### src/rtl/pipe_pkg.sv
// Shared pipeline definitions: stage state encoding, per-stage field widths
// and control-field bit positions of the ID/EX latch.
package pipe_pkg;

    typedef enum logic [1:0] {
        ST_EMPTY = 2'd0,
        ST_ONE   = 2'd1,
        ST_TWO   = 2'd2
    } stage_state_e;

    localparam int unsigned IFID_CTRL_W  = 1;
    localparam int unsigned IFID_DATA_W  = 64;
    localparam int unsigned IDEX_CTRL_W  = 11;
    localparam int unsigned IDEX_DATA_W  = 207;
    localparam int unsigned EXMEM_CTRL_W = 5;
    localparam int unsigned EXMEM_DATA_W = 107;
    localparam int unsigned MEMWB_CTRL_W = 2;
    localparam int unsigned MEMWB_DATA_W = 69;

    // ID/EX control layout: {RegWrite, MemToReg, MemWrite, MemRead, aluCtr[3:0], ALUSrcA, ALUSrcB, RegDst}
    localparam int unsigned CTRL_REGWRITE = 10;
    localparam int unsigned CTRL_MEMTOREG = 9;
    localparam int unsigned CTRL_MEMWRITE = 8;
    localparam int unsigned CTRL_MEMREAD  = 7;
    localparam int unsigned CTRL_ALUCTR_H = 6;
    localparam int unsigned CTRL_ALUCTR_L = 3;
    localparam int unsigned CTRL_ALUSRCA  = 2;
    localparam int unsigned CTRL_ALUSRCB  = 1;
    localparam int unsigned CTRL_REGDST   = 0;

    function automatic logic idex_has_write(input logic [IDEX_CTRL_W-1:0] ctrl);
        return ctrl[CTRL_REGWRITE] | ctrl[CTRL_MEMWRITE];
    endfunction

endpackage

### src/rtl/sat_counter.sv
// Saturating up-counter with synchronous clear; clear wins over increment.
module sat_counter #(
    parameter int unsigned CNT_W = 16
) (
    input  logic             clk,
    input  logic             inc,
    input  logic             clr,
    output logic [CNT_W-1:0] cnt
);

    always_ff @(posedge clk) begin
        if (clr) begin
            cnt <= '0;
        end else if (inc && (cnt != '1)) begin
            cnt <= cnt + 1'b1;
        end
    end

endmodule

### src/rtl/pipe_stage_skid.sv
// Pipeline stage register with valid/ready handshake, 2-entry skid buffer
// (main M drives outputs, skid S holds one extra) and synchronous flush.
module pipe_stage_skid
    import pipe_pkg::*;
#(
    parameter int unsigned CTRL_W    = 11,
    parameter int unsigned DATA_W    = 207,
    parameter int unsigned ZERO_DATA = 1,
    parameter int unsigned CNT_W     = 16
) (
    input  logic              clk,
    input  logic              reset,
    input  logic              in_valid,
    output logic              in_ready,
    input  logic [CTRL_W-1:0] in_ctrl,
    input  logic [DATA_W-1:0] in_data,
    input  logic              flush,
    output logic              out_valid,
    input  logic              out_ready,
    output logic [CTRL_W-1:0] out_ctrl,
    output logic [DATA_W-1:0] out_data,
    output logic [CNT_W-1:0]  stall_cnt
);

    stage_state_e      state_q, state_d;
    logic [CTRL_W-1:0] m_ctrl_q, s_ctrl_q;
    logic [DATA_W-1:0] m_data_q, s_data_q;
    logic              accept, drain;
    logic              load_m_in, load_s_in, move_s_to_m;

    // Handshake flags decode only the state flops, so no ready path is combinational.
    assign in_ready  = (state_q != ST_TWO);
    assign out_valid = (state_q != ST_EMPTY);
    assign accept    = in_valid && in_ready;
    assign drain     = out_valid && out_ready;

    always_ff @(posedge clk) begin
        if (reset) begin
            state_q <= ST_EMPTY;
        end else begin
            state_q <= state_d;
        end
    end

    always_comb begin
        state_d     = state_q;
        load_m_in   = 1'b0;
        load_s_in   = 1'b0;
        move_s_to_m = 1'b0;
        if (flush) begin
            state_d = ST_EMPTY;
        end else begin
            case (state_q)
                ST_EMPTY: begin
                    if (accept) begin
                        load_m_in = 1'b1;
                        state_d   = ST_ONE;
                    end
                end
                ST_ONE: begin
                    if (accept && drain) begin
                        load_m_in = 1'b1;
                    end else if (accept) begin
                        load_s_in = 1'b1;
                        state_d   = ST_TWO;
                    end else if (drain) begin
                        state_d = ST_EMPTY;
                    end
                end
                ST_TWO: begin
                    if (drain) begin
                        move_s_to_m = 1'b1;
                        state_d     = ST_ONE;
                    end
                end
                default: state_d = ST_EMPTY;
            endcase
        end
    end

    always_ff @(posedge clk) begin
        if (reset) begin
            m_ctrl_q <= '0;
            m_data_q <= '0;
            s_ctrl_q <= '0;
            s_data_q <= '0;
        end else begin
            if (load_m_in) begin
                m_ctrl_q <= in_ctrl;
                m_data_q <= in_data;
            end else if (move_s_to_m) begin
                m_ctrl_q <= s_ctrl_q;
                m_data_q <= s_data_q;
            end
            if (load_s_in) begin
                s_ctrl_q <= in_ctrl;
                s_data_q <= in_data;
            end
        end
    end

    // M is left untouched on flush/drain; the bubble is formed at the output instead.
    assign out_ctrl = out_valid ? m_ctrl_q : '0;
    assign out_data = ((ZERO_DATA != 0) && !out_valid) ? '0 : m_data_q;

    sat_counter #(
        .CNT_W(CNT_W)
    ) u_stall_cnt (
        .clk(clk),
        .inc(out_valid && !out_ready && !flush),
        .clr(reset),
        .cnt(stall_cnt)
    );

endmodule

### config.mk
export PLATFORM = ihp-sg13g2
export DESIGN_NAME = pipe_stage_skid
export DESIGN_NICKNAME = d
export VERILOG_FILES = /design/src/rtl/pipe_pkg.sv /design/src/rtl/sat_counter.sv /design/src/rtl/pipe_stage_skid.sv
export SDC_FILE = /design/constraint.sdc
export NUM_CORES = 1
export LEC_CHECK = 0
export BUFFER_PORTS_ARGS = -buffer_cell sg13g2_buf_2
export CORE_UTILIZATION = 56
export CTS_CLUSTER_SIZE = 6
export DETAILED_ROUTE_END_ITERATION = 16
export GPL_TIMING_DRIVEN = 0
export PLACE_DENSITY_LB_ADDON = 0.25
export SYNTH_ARGS = -nofsm -noshare
export SYNTH_HDL_FRONTEND = slang
export SYNTH_HIERARCHICAL = 1
export SYNTH_SLANG_ARGS = --single-unit
export TNS_END_PERCENT = 100
### constraint.sdc
create_clock -name clk -period 1.55 [get_ports clk]
set_input_delay 0.465 -clock clk [delete_from_list [all_inputs] [get_ports clk]]
set_output_delay 0.465 -clock clk [all_outputs]
set_load 0.005 [all_outputs]
Yosys cells after proc, flatten, opt, wreduce, memory -nomap -nowiden --
Cells that the tools add are included.
Storage, ports and cells: register bits after elaboration 454, logic and storage cells 50, output and inout port bits 236
Operators by class: eq/ne operators 8, reduce and logical (&&, ||, !) cells 13, multiplexer cells 22, add/sub/neg operators 1
Operators with widths (count):
- $mux 207 | 3
- $mux 11 | 3
- $add 16x1->16 const B | 1
- $ne 16x16->1 const B | 1
- $mux 2 | 5
- $mux 1 | 9
- $ne 2x2->1 const B | 4
- $logic_and 1x1->1 | 6
- $pmux 2 s3 | 1
- $reduce_and 4->1 | 1
- $reduce_bool 2->1 | 2
- $ne 3x3->1 const B | 1
- $eq 2x1->1 const B | 1
- $eq 2x2->1 const B | 1
- $logic_not 1->1 | 2
- $logic_not 2->1 | 1
- $pmux 1 s2 | 1
- $reduce_or 2->1 | 1

Longest topological paths before layout --
depth after elaboration 7, gate-level depth with buffers 9, gate-level depth less buffers 6

By module --
Netlist, hierarchy kept.
Modules (own cells, without submodules):
- pipe_stage_skid | area an instance 38821.7 um^2, instances 1, cells an instance 2213, sequential area each 21457.1 um^2
- sat_counter | area an instance 1571.3 um^2, instances 1, cells an instance 96, sequential area each 783.8 um^2

Least setup slack after synthesis --
Ideal clock, no wire load.
kind input to register, start point in out_ready, end point reg u_stall_cnt.cnt[6], data arrival time 1.297 ns, path slack 0.130 ns, stages 7, library setup time 0.123 ns, cells stage by stage buf_8 > nor2_1 > and2_1 > and4_1 > nand4_1 > a21o_1 > a21oi_1
Between the ends: word-level cells in the longest chain between the ends 4
Ends and longest elaborated chain:
- start, declared | RTL line pipe_stage_skid.sv:19 | input logic out_ready,
- $logic_not 1->1 | RTL line pipe_stage_skid.sv:110 | .inc(out_valid && !out_ready && !flush),
- $logic_and 1x1->1 (2 in a row) | RTL line pipe_stage_skid.sv:110
- $logic_and 1x1->1 | RTL line sat_counter.sv:14 | end else if (inc && (cnt != '1)) begin
- end signal, assigned | RTL line sat_counter.sv:15 | cnt <= cnt + 1'b1;
- end, declared | RTL line sat_counter.sv:8 | output logic [CNT_W-1:0] cnt
Every way passes these cells. A chain may end at the register's enable or synchronous reset.

Worst setup path after layout --
start point reg state_q[1], end point out out_data[82]
Between the ends: word-level cells in the longest chain between the ends 2
Ends and longest elaborated chain:
- start, declared | RTL line pipe_stage_skid.sv:25 | stage_state_e state_q, state_d;
- start signal, assigned | RTL line pipe_stage_skid.sv:41 | state_q <= state_d;
- $reduce_bool 2->1 | RTL line pipe_stage_skid.sv:33 | assign out_valid = (state_q != ST_EMPTY);
- $mux 207 | RTL line pipe_stage_skid.sv:104 | assign out_data = ((ZERO_DATA != 0) && !out_valid) ? '0 : m_data_q;
- end, declared | RTL line pipe_stage_skid.sv:21 | output logic [DATA_W-1:0] out_data,
Every way passes these cells.

==> results.py <==
metrics = {
    "global_route": {
        "grt-ovfl-total": 0,
        "grt_antenna_before_repair": 0,
        "grt_use_total_pct": 15.0,
        "grt_pass1_vias": 21509,
        "grt_start_max_net_pins": 17,
        "grt_first_pass_wirelength_um": 162000,
    },
    "critical_path": {
        "cp_slowest_cell": "dfrbpq_2",
        "timing.reg2reg.setup_slack_ps": 0,
        "cp-end-kind": "output pin",
        "crit_fanout": 8,
        "r2r_end": "m_data_q[193]$_SDFFE_PP0P_",
        "critPathMaxStageDelay_ps": 180,
        "critPathTopFamily": "buffers and inverters",
        "cp_cell_sequence": "or2_2 -> buf_8 -> buf_16 -> buf_2 -> buf_8 -> and2_2 -> buf_2",
        "required_ps": 1080,
        "startpoint_type": "register",
        "r2r-start": "state_q[0]$_SDFFE_PP0P_",
        "worst-path-buf-inv": 5,
        "criticalPathCategory": "register to output pin",
        "cp.depth": 7,
        "crit_arrival_ps": 1310,
        "reg2reg_depth": 12,
    },
    "timing": {
        "setup_slack_ps": -224,
        "rsz0062_at_grt": "true",
        "slew_viol_final": 0,
        "setup_tns_ps": -35590,
        "max_freq_mhz": 564,
        "fin_crit_sh_pct": 114,
        "drv_fanout": 1,
        "hold_violations": 0,
        "slew-limit-headroom_pct": 87.3,
        "setup_viol_count_final": 218,
        "min_period_ps": 1770,
        "worst_pin_slew_ps": 319,
        "clock_skew_ps": 8.15,
    },
    "final_layout": {
        "regArea_sq_mm": 0.0222,
        "layout-drive-gt1-share_pct": 25.3,
        "multiInputGateArea_sq_mm": 0.0153,
        "n_antenna_cell": 0,
        "fill_cells": 2757,
        "area_growth_pct": 38.1,
        "nets": 3770,
    },
    "die": {
        "tap_cells": 0,
        "die_w_um": 304,
        "die_area_sq_mm": 0.0922,
        "core_area_sq_mm": 0.0710,
        "dieHeight_um": 304,
        "ios": 459,
        "rows": 70,
        "initial_core_util_pct": 56.9,
    },
    "min_path": {
        "hp-start": "flush",
        "hold_class": "input pin to register",
        "min_to": "state_q[0]$_SDFFE_PP0P_",
        "whs_path_depth": 2,
    },
    "clock_tree": {
        "cts-hold-fix-buffers": 0,
        "htree_levels": 4,
        "cts.clk_slew.worst_paths_ps": 20,
        "cts_buffer_depth": 3,
        "cts_tree": "built",
        "cts_buffers": 93,
        "clk_latency_ps": 410,
        "cts_sinks": 454,
        "cts-root-buf": "buf_8",
    },
    "routing": {
        "drt_iter0_markers": 1667,
        "drc_errors": 0,
        "wl_metal4_um": 6840,
        "ant_nets": 0,
        "drt-metal2-wl_um": 56600,
        "wire_per_inst_um": 30.6,
        "metal3_length_um": 45200,
        "wirelength_um": 109000,
        "via_count": 21622,
        "dr.pass1.iters": 5,
        "via_per_inst": 6.09,
    },
    "pwr": {
        "power_w": 0.0310,
        "power_density_mw_per_mm2": 556,
        "vdd_drop_max_mv": 51.9,
        "leakage_nw": 1430,
    },
    "status": {
        "violations": "fanout limit, setup timing",
        "status": "finished, violations left",
    },
    "place": {
        "port_buffers": 456,
        "gp_congestion": 0.580,
        "dp.final_hpwl_um": 83000,
        "dp_slack_ps": -875,
    },
    "synth": {
        "synthesis.area_sq_mm": 0.0404,
        "ys_types": 33,
        "synth_top_area_cell": "dfrbpq_1",
        "ys_seq_area_share_pct": 55.1,
        "synth_warnings": 4,
        "synth_top_area_share_pct": 55.1,
        "synth.avg_cell_area_sq_um": 17.5,
        "synth-seq-cells": 454,
        "syn_inst": 2309,
        "synthTopCellsByArea": "dfrbpq_1 55%, a21oi_1 10%, nand2_1 7.9%, nand3b_1 6.9%, a22oi_1 5.9%",
    },
    "run": {
        "max-cap-violations": 0,
    },
}
## placed cells by master, fill, tap and decap left out, types with 2 or more instances in the layout
cell type	netlist	routed
tiehi	2	454
nand4_1	5	5
nor3_2	3	3
nand2_2	1	2
and2_1	223	191
nand3b_1	219	219
nand3_1	8	8
inv_2	0	2
buf_2	103	589
or3_2	2	2
buf_1	54	173
nor4_1	3	3
buf_8	44	81
a22oi_1	218	218
and4_1	3	2
a21oi_2	0	2
and3_1	3	2
o21ai_1	10	10
buf_4	21	45
nor4_2	2	2
dfrbpq_2	0	2
nor3_1	3	3
dfrbpq_1	454	452
nand2_1	441	440
inv_1	8	7
mux2_1	4	4
buf_16	5	127
and2_2	0	32
a21oi_1	451	449
nor2_1	8	7
nor2b_2	1	2
nor2b_1	5	4
## report_power, final
part,switching (W),internal (W)
clock network,0.00398,0.00902
registers,0.000105,0.0163
logic,0.000914,0.000744
## Yosys cell counts, drive strengths merged
master / instances
nand2: 442
nand2b: 2
a21o: 1
or2: 1
nand3: 8
or3: 2
buf: 227
nor2b: 6
nand3b: 219
mux2: 4
a22oi: 218
and2: 223
o21ai: 10
nor4: 5
dfrbpq: 454
nand4: 5
and3: 3
tiehi: 2
and4: 3
inv: 9
a21oi: 451
nor2: 8
nor3: 6
## worst register-to-register path, stage by stage (launching register included)
cell and delay (ps):
dfrbpq_2 180, buf_1 110, nor2b_2 150, or3_2 110, buf_8 70, buf_16 70
buf_8 90, buf_16 80, buf_4 110, buf_4 110, buf_4 110, nand3b_1 110
a21oi_1 110
## logic make-up (layout without fill, tap and decap cells)
family	after synthesis	count (layout)	share of synthesized area (%)
AO/OA/AOI/OAI	680	680	16.2
buffers and inverters	236	1025	7.30
flip-flops	454	454	55.1
multiplexers	4	4	0.180
other	2	454	0.0359
AND/OR/NAND/NOR	933	933	21.2
## area by class of cell
cell class | count | share of cell area (%)
plain buffers | 219 | 5.69
multi-input cells | 1617 | 27.4
clock inverters | 1 | 0.0130
clock buffers | 97 | 7.85
flip-flops and latches | 454 | 39.9
repair buffers | 699 | 13.2
inverters | 9 | 0.101
tie cells | 454 | 5.90
## sequential cells by signal, summed over array words and instances (netlist names)
| signal | flops |
|---|---|
| s_ctrl_q | 11 |
| u_stall_cnt/cnt | 16 |
| m_ctrl_q | 11 |
| state_q | 2 |
| s_data_q | 207 |
| m_data_q | 207 |
## stage by stage
stage	instances	hold WS [ps]	instance area (sq um)	util, %
2_1_floorplan	2761	279	43700	-
3_3_place_gp	3217	287	47800	67.4
3_5_place_dp	3432	289	49400	69.6
4_1_cts	3548	154	55400	78.0
5_1_grt	3550	148	55800	78.6
6_report	3550	186	55800	78.6
## worst max path at each step
stage	start	end	slack (ps)
floorplan	out_ready	u_stall_cnt/cnt[6]$_SDFFE_PP0P_	130
global placement	reset	m_data_q[37]$_SDFFE_PP0P_	-130
detailed placement	in_valid	s_data_q[205]$_SDFFE_PP0P_	-870
CTS	state_q[0]$_SDFFE_PP0P_	out_data[31]	-340
global route	state_q[1]$_SDFFE_PP0P_	out_data[167]	-320
finish	state_q[1]$_SDFFE_PP0P_	out_data[82]	-220
## timing repair
action / 4_1_cts / 5_1_grt
gates resized for setup: 197 / 116
setup buffers: 22 / 5
endpoints found under the setup margin: 565 / 495
endpoints found under the hold margin: 0 / 0
pin swaps: 37 / 8
## per-layer routing
| layer | up-vias | track usage (%) | share of wire [%] |
|---|---|---|---|
| Metal4 | 17 | 0.935 | 6.3 |
| Metal3 | 941 | 22.2 | 42 |
| Metal5 | - | 0 | 0.11 |
| Metal1 | 10447 | - | - |
| Metal2 | 10217 | 38.5 | 52 |
No activity file was read; power rests on OpenSTA's default activity.
